## src/rtl/uart_program_loader.sv

```systemverilog
// Parses UART program-download frames (start marker, little-endian payload words, end marker)
// and streams the assembled words into instruction memory while holding the core in reset.
module uart_program_loader #(
    parameter logic [31:0] BASE_ADDR      = 32'h0000_0000,
    parameter int unsigned MAX_WORDS      = 1024,
    parameter logic [31:0] TIMEOUT_CYCLES = 32'd1_000_000
) (
    input  logic        clk,
    input  logic        reset,
    input  logic [7:0]  rx_data,
    input  logic        rx_valid,
    output logic        prog_write_enable,
    output logic [31:0] prog_write_address,
    output logic [31:0] prog_write_data,
    output logic        loading,
    output logic        load_done,
    output logic        frame_error,
    output logic [31:0] word_count
);
    localparam int unsigned WORD_W = 32;
    // Start window keeps the oldest byte in the MSB; the end marker is a little-endian word.
    localparam logic [WORD_W-1:0] START_MARKER = 32'h5aa5_0ff0;
    localparam logic [WORD_W-1:0] END_MARKER   = 32'h5aa5_0ff0;

    typedef enum logic [0:0] {HUNT, LOAD} state_t;

    state_t            state, state_next;
    logic [WORD_W-1:0] shift, shift_next;
    logic [1:0]        byte_idx, byte_idx_next;
    logic [WORD_W-1:0] timer, timer_next;
    logic              write_enable_next;
    logic [WORD_W-1:0] write_address_next;
    logic [WORD_W-1:0] write_data_next;
    logic              loading_next;
    logic              load_done_next;
    logic              frame_error_next;
    logic [WORD_W-1:0] word_count_next;
    logic [WORD_W-1:0] window_in;
    logic [WORD_W-1:0] word_in;

    always_ff @(posedge clk or posedge reset) begin
        if (reset) begin
            state              <= HUNT;
            shift              <= '0;
            byte_idx           <= '0;
            timer              <= '0;
            prog_write_enable  <= 1'b0;
            prog_write_address <= '0;
            prog_write_data    <= '0;
            loading            <= 1'b0;
            load_done          <= 1'b0;
            frame_error        <= 1'b0;
            word_count         <= '0;
        end else begin
            state              <= state_next;
            shift              <= shift_next;
            byte_idx           <= byte_idx_next;
            timer              <= timer_next;
            prog_write_enable  <= write_enable_next;
            prog_write_address <= write_address_next;
            prog_write_data    <= write_data_next;
            loading            <= loading_next;
            load_done          <= load_done_next;
            frame_error        <= frame_error_next;
            word_count         <= word_count_next;
        end
    end

    always_comb begin
        state_next         = state;
        shift_next         = shift;
        byte_idx_next      = byte_idx;
        timer_next         = timer;
        write_enable_next  = 1'b0;
        write_address_next = prog_write_address;
        write_data_next    = prog_write_data;
        loading_next       = loading;
        load_done_next     = 1'b0;
        frame_error_next   = 1'b0;
        word_count_next    = word_count;

        window_in = {shift[23:0], rx_data};
        word_in   = shift;
        case (byte_idx)
            2'd0:    word_in[7:0]   = rx_data;
            2'd1:    word_in[15:8]  = rx_data;
            2'd2:    word_in[23:16] = rx_data;
            default: word_in[31:24] = rx_data;
        endcase

        case (state)
            HUNT: begin
                if (rx_valid) begin
                    shift_next = window_in;
                    if (window_in == START_MARKER) begin
                        state_next      = LOAD;
                        loading_next    = 1'b1;
                        shift_next      = '0;
                        byte_idx_next   = '0;
                        timer_next      = '0;
                        word_count_next = '0;
                    end
                end
            end
            LOAD: begin
                // Timeout wins over a byte arriving on the same cycle.
                if (timer == TIMEOUT_CYCLES) begin
                    state_next       = HUNT;
                    loading_next     = 1'b0;
                    frame_error_next = 1'b1;
                    shift_next       = '0;
                    byte_idx_next    = '0;
                end else if (rx_valid) begin
                    timer_next    = '0;
                    shift_next    = word_in;
                    byte_idx_next = byte_idx + 2'd1;
                    if (byte_idx == 2'd3) begin
                        shift_next = '0;
                        if (word_in == END_MARKER) begin
                            state_next     = HUNT;
                            loading_next   = 1'b0;
                            load_done_next = 1'b1;
                        end else if (word_count == WORD_W'(MAX_WORDS)) begin
                            state_next       = HUNT;
                            loading_next     = 1'b0;
                            frame_error_next = 1'b1;
                        end else begin
                            write_enable_next  = 1'b1;
                            write_address_next = BASE_ADDR + (word_count << 2);
                            write_data_next    = word_in;
                            word_count_next    = word_count + 32'd1;
                        end
                    end
                end else begin
                    timer_next = timer + 32'd1;
                end
            end
            default: state_next = HUNT;
        endcase
    end
endmodule

```

## config.mk

```make
export PLATFORM = asap7
export DESIGN_NAME = uart_program_loader
export DESIGN_NICKNAME = d
export VERILOG_FILES = /design/src/rtl/uart_program_loader.sv
export SDC_FILE = /design/constraint.sdc
export NUM_CORES = 1
export LEC_CHECK = 0
export BUFFER_PORTS_ARGS = -buffer_cell BUFx2_ASAP7_75t_R
export CAP_MARGIN = 5
export CELL_PAD_IN_SITES_DETAIL_PLACEMENT = 1
export CELL_PAD_IN_SITES_GLOBAL_PLACEMENT = 1
export CORE_MARGIN = 1.2
export CORE_UTILIZATION = 48
export CORNER = BC
export DETAILED_ROUTE_END_ITERATION = 16
export PLACE_DENSITY = 0.88
export SYNTH_ARGS = -nofsm -noshare
export SYNTH_HDL_FRONTEND = slang
export SYNTH_SLANG_ARGS = --single-unit
```

## constraint.sdc

```tcl
# times in ps, capacitances in fF
create_clock -name clk -period 550 [get_ports clk]
set_clock_uncertainty 15 [all_clocks]
set_input_delay 110 -clock clk [delete_from_list [all_inputs] [get_ports clk]]
set_output_delay 110 -clock clk [all_outputs]
set_load 0.5 [all_outputs]
```

==> impl_metrics.tcl, run 1 <==
set metrics [dict create \
    worst-path-max-fanout 38 \
    synth_comb_area_leader "simple AND/OR/NAND/NOR gates" \
    switching_power_w 0.000583 \
    cts.hold.buffers_added 0 \
    finalInstanceArea_sq_um 157 \
    synth_area_leaders "DFFASRHQNx1 46%, OA21x2 5.1%, INVx1 4.9%" \
    numPortBuffers 108 \
    via_count 10475 \
    p_leak_nw 81.9 \
    p_comb_share_pct 35.5 \
    initial_core_util_pct 48.7 \
    first_pass_iters 4 \
    pwr-share-clk_pct 26.1 \
    io_pins 111 \
    cts_buffer_depth 2 \
    final_nets 1237 \
    rrSetupSlack_ps 105 \
    synth_seq_cells 165 \
    status "finished clean" \
    dp_hpwl_um 2310 \
    rows 62 \
    yosysSeqAreaShare_pct 45.5 \
    p_per_area_mw_per_mm2 10000 \
    synth-async-reset-ratio_pct 100 \
    yosys.area_share.simple_pct 22.6 \
    drt_iter0_markers 377 \
    min_path_type "flop to flop" \
    yosysUniqueCellTypes 41 \
    die_h_um 19.3 \
    tritoncts "done" \
    yosys.area_share.adder_pct 0 \
    drc 0 \
    fillerInstances 1993 \
    setup_violations 0 \
    fin_ws_ps 105 \
    pwr-share-seq_pct 38.4 \
    p_sw_share_pct 36.9 \
    design.die.area_sq_um 373 \
    grt_pass1_vias 9461 \
    numCtsBuffers 17 \
    synth.top_cells.by_count "165 x DFFASRHQNx1, 154 x INVx1, 69 x OA21x2, 68 x NAND2x1, 55 x BUFx2" \
    syn-mean-instance-area_sq_um 0.138 \
    vias_per_cell 7.69 \
    clock-sinks 165 \
    startpoint_type "flop" \
    synth-xor-area-share_pct 1.40 \
    synth_cells 997 \
    worstPathArrival_ps 476 \
    cap_violations 0 \
    wl_m2_um 1180 \
    wirelength_um 3230 \
    wl_m3_um 1610 \
    synth-compound-area-share_pct 21.1 \
    highest-signal-layer "M5" \
    required_ps 581 \
    gp_congestion 0.592 \
    dp_slack_ps 107 \
    endpoint_kind "flop" \
    final_hold_viol_count 0 \
    n_antenna_cell 0 \
    rsz0062_at_grt "false" \
    rr_worst_depth 11 \
    grt-ovfl-total 0 \
    relSlewSlack_pct 38.9 \
    min_path_cells 1 \
    slew_violations 0 \
    chipWidth_um 19.3 \
    htreeDepth 4 \
    wl_m4_um 374 \
    clock_latency_ps 66 \
    cts_root_buf "BUFx4" \
    synth.most_common_cell "DFFASRHQNx1" \
    synth-main-ff-cell "DFFASRHQNx1" \
    synth_top_area_share_pct 45.5 \
    vdd_ir_drop_max_mv 3.30 \
    clkSlewWorstSetupHoldPaths_ps 14 \
    tightest_slew_ps 196 \
    track_usage_pct 10.4 \
    tns_ps 0 \
    holdWs_ps 24.6 \
    grt_max_degree 55 \
    synth_area_sq_um 137 \
    drive_gt1_share_pct 26.2 \
    core_area_sq_um 282 \
    post-place-cells 1331 \
    wl_per_cell_um 2.37 \
    final_cells 1363 \
    p_int_w 0.000997 \
    antenna_left 0 \
    cts_resized 0 \
    max_freq_mhz 2250 \
    multi_input_area_sq_um 62.0 \
    postCtsSetupBuffers 0 \
    yosysWarningCount 1 \
    regArea_sq_um 62.5 \
    yosysTopAreaCell "DFFASRHQNx1" \
    grt_pass1_wl_um 5010 \
    syn_to_final_growth_pct 14.5 \
    place_area_sq_um 152 \
    fin_crit_sh_pct 80.9 \
    period_minus_slack_ps 445 \
    setup.worst_path.class "flop to flop" \
]
critical path: stages, from the launching register on:
cell and delay (ps):
DFFASRHQNx1 77, BUFx3 43, AND2x2 32, OR3x1 27
AO21x1 18, AOI211x1 12, AND5x1 38, OR3x1 20
INVx2 38, BUFx6f 36, OA211x2 41, AOI21x1 10
through the flow:
stage / total power [W] / util (%)
CTS: 0.00158 / 55.8
detailed placement: 0.00117 / 53.8
floorplan: 0.00104 / -
finish: 0.00158 / 55.8
global route: 0.00163 / 55.8
global placement: 0.00116 / 53.7
cells by family (layout without fill, tap and decap cells):
kind of cell,Yosys count,count (layout)
flip-flops,165,165
other,2,167
AO/OA/AOI/OAI,257,257
AND/OR/NAND/NOR,329,329
buffers and inverters,232,309
XOR/XNOR,12,12
final cells by class:
class | instances | area share (%)
well taps | 124 | 2.30
repair buffers | 120 | 5.97
clock buffers | 21 | 2.62
flip-flops and latches | 165 | 39.8
inverters | 157 | 4.41
clock inverters | 11 | 0.927
multi-input cells | 598 | 39.4
tie cells | 167 | 4.64
layout by cell type (no fill, tap or decap), types with 24 or more instances in the layout:
master and n:
TIEHIx1 165, AND3x1 29, OR3x1 45, OA211x2 34, NOR2x1 52, NAND2x1 68
AND2x2 24, BUFx2 108, OA21x2 69, INVx1 153, AO21x1 41, AND4x1 37
OAI21x1 26, DFFASRHQNx1 165
worst paths after layout:
check	start	end
min reg2reg	prog_write_data[5]	prog_write_data[5]
min	prog_write_data[5]	prog_write_data[5]
max	byte_idx[0]	prog_write_data[18]
min in group asynchronous	reset	prog_write_address[12]
max reg2reg	byte_idx[0]	prog_write_data[18]
max in group asynchronous	reset	prog_write_data[12]
per-layer routing:
metal	vias up	GRT usage (%)
M1	3716	-
M3	775	21.3
M7	-	0
M5	0	1.99
M4	92	2.31
M2	5892	25.5
M6	0	0
state kept, by name, indices dropped and copies added, names as in the netlist, 2 cells and up:
register and count:
prog_write_data 32, shift 32, timer 32, word_count 32, prog_write_address 30, byte_idx 2
power groups by stage:
stage / Clock, W / Sequential [W] / Combinational (W)
floorplan: 0 / 0.000591 / 0.000449
global placement: 0 / 0.000614 / 0.000549
detailed placement: 0 / 0.000615 / 0.000558
CTS: 0.000415 / 0.000606 / 0.000560
global route: 0.000428 / 0.000612 / 0.000590
finish: 0.000412 / 0.000607 / 0.000561
No activity file was read; power rests on OpenSTA's default activity.
==> run 2, diff against run 1 <==
Settings changed: ABC_AREA from default to 1, CORE_UTILIZATION 48 to 45, PLACE_DENSITY 0.88 to 0.86.
Clock period 550 ps to 370 ps, I/O delays scaled along.
==> run 2 against run 1 <==
Net effect:
- core utilization down 5.8 points
- maximum frequency up 24%
- critical endpoint is now prog_write_address[22]
- final area up 28%
- die area up 36%
- wire length up 29%
- clock power up 46%
- largest power group is now combinational logic
- area after synthesis up 33%
==> impl_metrics.tcl, run 2 <==
set metrics [dict create \
    endpoint_kind "flop" \
    synth.top_cells.by_count "225 x NAND2x1, 189 x INVx1, 185 x OAI21x1, 165 x DFFASRHQNx1, 111 x NOR2x1" \
    rsz0062_at_grt "false" \
    final_common_cell "NAND2x1" \
    p_per_area_mw_per_mm2 9870 \
    io_pins 111 \
    grt_max_degree 56 \
    cp_num_cells 13 \
    p_int_w 0.00111 \
    grt_pass1_wl_um 6550 \
    final_hold_viol_count 0 \
    synth_area_leaders "DFFASRHQNx1 34%, OAI21x1 12%, NAND2x1 11%" \
    switching_power_w 0.000872 \
    period_minus_slack_ps 360 \
    crit_top_cell "NAND2x1" \
    synth_seq_cells 165 \
    tns_ps 0 \
    yosysUniqueCellTypes 39 \
    htreeDepth 4 \
    synth_top_area_share_pct 34.3 \
    r2r-start "byte_idx[1]" \
    fillerInstances 2736 \
    clock_latency_ps 68 \
    first_pass_iters 4 \
    wirelength_um 4160 \
    fin_crit_sh_pct 97.3 \
    max_freq_mhz 2780 \
    rows 74 \
    rr_worst_depth 13 \
    final_nets 1589 \
    startpoint "byte_idx[1]" \
    multi_input_area_sq_um 100 \
    grt_pass1_vias 12021 \
    drc 0 \
    worstPathArrival_ps 396 \
    final_cell_mix "225 x NAND2x1, 188 x INVx1, 185 x OAI21x1" \
    clock-sinks 165 \
    relSlewSlack_pct 61.8 \
    initial_core_util_pct 45.5 \
    postCtsSetupBuffers 0 \
    synth.most_common_cell "NAND2x1" \
    setup_violations 0 \
    antenna_left 0 \
    tritoncts "done" \
    die_h_um 22.5 \
    min_path_type "primary input to asynchronous set/reset pin" \
    max_stage_delay_ps 60 \
    drive_gt1_share_pct 20.2 \
    pwr-share-clk_pct 30.5 \
    chipWidth_um 22.5 \
    core_area_sq_um 401 \
    track_usage_pct 10.0 \
    design.die.area_sq_um 508 \
    vdd_ir_drop_max_mv 4.45 \
    numPortBuffers 108 \
    dp_hpwl_um 3080 \
    rrSetupSlack_ps 10 \
    place_area_sq_um 195 \
    wl_m2_um 1570 \
    cp_top_family "simple AND/OR/NAND/NOR gates" \
    numCtsBuffers 17 \
    dp_slack_ps 23.1 \
    cp_cell_sequence "BUFx6f > AOI21x1 > INVx1 > NAND2x1 > NAND2x1 > NOR2x1 > NAND2x1 > NOR2x1 > AOI21x1 > AND2x4 > BUFx3 > NAND2x1 > OAI21x1" \
    final_cells 1739 \
    post-place-cells 1707 \
    cts_buffer_depth 2 \
    cap_violations 0 \
    tightest_slew_ps 122 \
    yosysTopAreaCell "DFFASRHQNx1" \
    vias_per_cell 7.36 \
    p_leak_nw 120 \
    n_antenna_cell 0 \
    p_comb_share_pct 38.2 \
    fin_ws_ps 10.0 \
    fin_util_pct 50.0 \
    wl_per_cell_um 2.39 \
    crit_path_top_delay_cell "DFFASRHQNx1" \
    syn-mean-instance-area_sq_um 0.136 \
    syn_to_final_growth_pct 9.93 \
    drt_iter0_markers 198 \
    yosysWarningCount 1 \
    synth_area_sq_um 182 \
    required_ps 406 \
    status "finished clean" \
    r2r-end "prog_write_address[22]" \
    crit_buf_inv 3 \
    pwr-share-seq_pct 31.4 \
    worst-path-max-fanout 35 \
    wl_m3_um 2140 \
    startpoint_type "flop" \
    cts.hold.buffers_added 0 \
    setup.worst_path.class "flop to flop" \
    synth_cells 1338 \
    synth-async-reset-ratio_pct 100 \
    slew_violations 0 \
    gp_congestion 0.563 \
    p_sw_share_pct 44.0 \
    via_count 12797 \
    wl_m4_um 349 \
    regArea_sq_um 62.5 \
    yosysSeqAreaShare_pct 34.3 \
    finalInstanceArea_sq_um 201 \
    cts_resized 0 \
    cts_root_buf "BUFx4" \
    clkSlewWorstSetupHoldPaths_ps 15 \
    grt-ovfl-total 0 \
    synth-main-ff-cell "DFFASRHQNx1" \
]
## run 2: cell count changes in the layout (fill, tap and decap cells not counted), sizes merged, moves of 40 or more
cell   before  now
INV       166  206
OR3        49    3
NOR2       52  112
NAND3       2   61
OAI21      26  185
NAND2      68  262
## run 2: power groups by stage
stage	combinational, W	clock, W	sequential [W]
4_1_cts	0.000753	0.000610	0.000621
5_1_grt	0.000790	0.000632	0.000623
3_3_place_gp	0.000740	0	0.000633
6_report	0.000755	0.000603	0.000621
3_5_place_dp	0.000751	0	0.000633
2_1_floorplan	0.000775	0	0.000622
## run 2: cell families after synthesis
family / count (synthesis) / share of synthesized area [%]
AOI/OAI and AO/OA: 335 / 21.4
DFF: 165 / 34.3
xor gates and xnor gates: 7 / 0.615
buffers and inverters: 281 / 10.7
other: 2 / 0.0479
and+or+nand+nor: 548 / 33.0
## run 2: worst max-delay path by stage
stage / end
floorplan: word_count[18]
global placement: prog_write_address[28]
detailed placement: prog_write_address[22]
CTS: prog_write_address[22]
global route: prog_write_address[22]
finish: prog_write_address[22]
## run 2: metrics by stage
| stage | hold WS, ps | total power [W] |
|---|---|---|
| final | 10.0 | 0.00198 |
| after CTS | 9.99 | 0.00198 |
| after global routing | 7.97 | 0.00204 |
| after floorplan | 21.9 | 0.00140 |
| after global placement | 23.0 | 0.00137 |
| after detailed placement | 23.2 | 0.00138 |
## run 2: area by class of cell
| cell class | instances | area share, % |
|---|---|---|
| Multi-Input combinational cell | 890 | 50.1 |
| Sequential cell | 165 | 31.2 |
| Timing Repair Buffer | 141 | 5.89 |
| Inverter | 196 | 4.39 |
| Tie cell | 167 | 3.64 |
| Tap cell | 148 | 2.15 |
| Clock buffer | 20 | 1.92 |
| Clock inverter | 12 | 0.778 |
## run 2: metal layers
layer | vias up | track usage [%] | part of all wire [%]
M2 | 7369 | 23.9 | 38
M4 | 108 | 1.69 | 8.4
M3 | 694 | 21.0 | 52
M6 | 0 | 0 | 0
M1 | 4626 | - | -
M5 | 0 | 2.11 | 2.4
M7 | - | 0 | 0
==> run 3, diff against run 2 <==
Settings changed: CELL_PAD_IN_SITES_DETAIL_PLACEMENT 1 to default, CELL_PAD_IN_SITES_GLOBAL_PLACEMENT 1 to default, CORE_UTILIZATION 45 to 50, PLACE_DENSITY 0.86 to 0.79, REMOVE_ABC_BUFFERS from default to 1.
==> run 3 against run 2 <==
Net effect:
- highest routed layer unchanged
- flip-flop and latch count is the same
- non-clock buffer count is 3 higher
- core utilization grew 5.6 points
- global-route usage grew 0.13 points
- largest cell class unchanged
- hold slack got worse by 0.74 ps
- largest power group unchanged
- critical endpoint is now prog_write_data[11]
- critical path depth is 1 lower
- count of clock-buffer cells in the layout unchanged
- sequential share of layout area increased by 0.082 points
==> impl_metrics.tcl, run 3 (synthesis results as in run 2) <==
set metrics [dict create \
    p_comb_share_pct 38.8 \
    cts_root_buf "BUFx4" \
    syn_to_final_growth_pct 9.64 \
    via_count 12552 \
    period_minus_slack_ps 358 \
    fin_util_pct 55.5 \
    cts_buffer_depth 2 \
    wirelength_um 3800 \
    drive_gt1_share_pct 20.3 \
    core_area_sq_um 360 \
    rsz0062_at_grt "false" \
    postCtsSetupBuffers 0 \
    htreeDepth 4 \
    p_sw_share_pct 44.0 \
    r2r-end "prog_write_data[11]" \
    wl_per_cell_um 2.19 \
    setup_violations 0 \
    drt_iter0_markers 255 \
    status "finished clean" \
    p_leak_nw 120 \
    pwr-share-seq_pct 32.0 \
    endpoint_kind "flop" \
    worstPathArrival_ps 391 \
    fillerInstances 1865 \
    fin_crit_sh_pct 96.7 \
    chipWidth_um 21.5 \
    final_cell_mix "225 x NAND2x1, 188 x INVx1, 185 x OAI21x1" \
    pwr-share-clk_pct 29.2 \
    rr_worst_depth 12 \
    crit_top_cell "NAND2x1" \
    worst-path-max-fanout 36 \
    clock_latency_ps 68 \
    vias_per_cell 7.24 \
    grt-ovfl-total 0 \
    antenna_left 0 \
    r2r-start "byte_idx[1]" \
    design.die.area_sq_um 462 \
    drc 0 \
    relSlewSlack_pct 59.4 \
    track_usage_pct 10.2 \
    startpoint_type "flop" \
    gp_congestion 0.582 \
    grt_pass1_vias 11525 \
    p_per_area_mw_per_mm2 9720 \
    grt_pass1_wl_um 6080 \
    vdd_ir_drop_max_mv 4.92 \
    clock-sinks 165 \
    grt_max_degree 85 \
    p_int_w 0.00109 \
    initial_core_util_pct 50.7 \
    clkSlewWorstSetupHoldPaths_ps 15 \
    rows 70 \
    max_freq_mhz 2800 \
    n_antenna_cell 0 \
    io_pins 111 \
    final_hold_viol_count 0 \
    setup.worst_path.class "flop to flop" \
    slew_violations 0 \
    required_ps 404 \
    switching_power_w 0.000856 \
    rrSetupSlack_ps 12 \
    numCtsBuffers 17 \
    first_pass_iters 4 \
    tritoncts "done" \
    crit_path_top_delay_cell "DFFASRHQNx1" \
    final_common_cell "NAND2x1" \
    tightest_slew_ps 130 \
    numPortBuffers 108 \
    cap_violations 0 \
    final_nets 1592 \
    p_total_w 0.00194 \
    max_stage_delay_ps 61 \
    cp_cell_sequence "BUFx6f > NAND2x2 > OAI21x1 > NAND2x1 > NOR2x1 > NAND2x1 > NOR2x1 > AOI21x1 > AND2x4 > BUFx3 > NAND2x1 > OAI21x1" \
    min_path_type "primary input to asynchronous set/reset pin" \
    die_h_um 21.5 \
    dp_hpwl_um 2860 \
    startpoint "byte_idx[1]" \
]
-- run 3: through the flow --
step                      hold WS [ps]  cell area (sq um)  TNS (ps)  setup slack, ps  cells
after CTS                         9.32                200         0             29.0   1733
final                             9.30                200         0             12.4   1733
after global placement            23.0                195         0             34.9   1701
after global routing              6.84                200         0             9.66   1733
after floorplan                   22.0                179    -46932             -374   1418
after detailed placement          23.1                195         0             32.8   1701
-- run 3: repair_timing --
action | in CTS | in global routing
hold endpoints to repair | 11 | 0
resized for setup | 0 | 0
hold buffers | 1 | 0
-- run 3: cell type report --
class | instances | area [sq um] | share of cell area, %
well taps | 140 | 4.08 | 2.04
multi-input cells | 890 | 100 | 50.2
inverters | 196 | 8.81 | 4.40
repair buffers | 144 | 12.3 | 6.14
flip-flops and latches | 165 | 62.5 | 31.3
tie cells | 167 | 7.30 | 3.65
clock inverters | 11 | 0.948 | 0.474
clock buffers | 20 | 3.69 | 1.84
-- run 3: how the worst max path moves through the flow --
stage	end	slack, ps	cells past startpoint
6_report	prog_write_data[11]	12	12
5_1_grt	prog_write_data[11]	10	14
4_1_cts	word_count[23]	29	14
3_5_place_dp	word_count[23]	33	14
3_3_place_gp	word_count[23]	35	14
2_1_floorplan	word_count[30]	-374	12
-- run 3: power groups by stage --
stage | combinational [W] | clock (W) | sequential (W)
2_1_floorplan | 0.000606 | 0 | 0.000730
3_3_place_gp | 0.000741 | 0 | 0.000634
3_5_place_dp | 0.000746 | 0 | 0.000634
4_1_cts | 0.000748 | 0.000573 | 0.000622
5_1_grt | 0.000782 | 0.000593 | 0.000625
6_report | 0.000754 | 0.000568 | 0.000623
-- run 3: metal layers --
| metal | up-vias | global-route usage [%] | wire (um) |
|---|---|---|---|
| M1 | 4622 | - | - |
| M2 | 7042 | 23.5 | 1350 |
| M3 | 811 | 21.0 | 1950 |
| M4 | 77 | 2.92 | 423 |
| M5 | 0 | 2.06 | 75 |
| M6 | 0 | 0 | 0 |
| M7 | - | 0 | 0 |
-- run 3: worst max-delay path: cells and delay by family, from the launching register on --
kind	cells	cell delay (ps)
flops	1	61
compound gates	3	47
simple gates	7	124
buf+inv	2	67
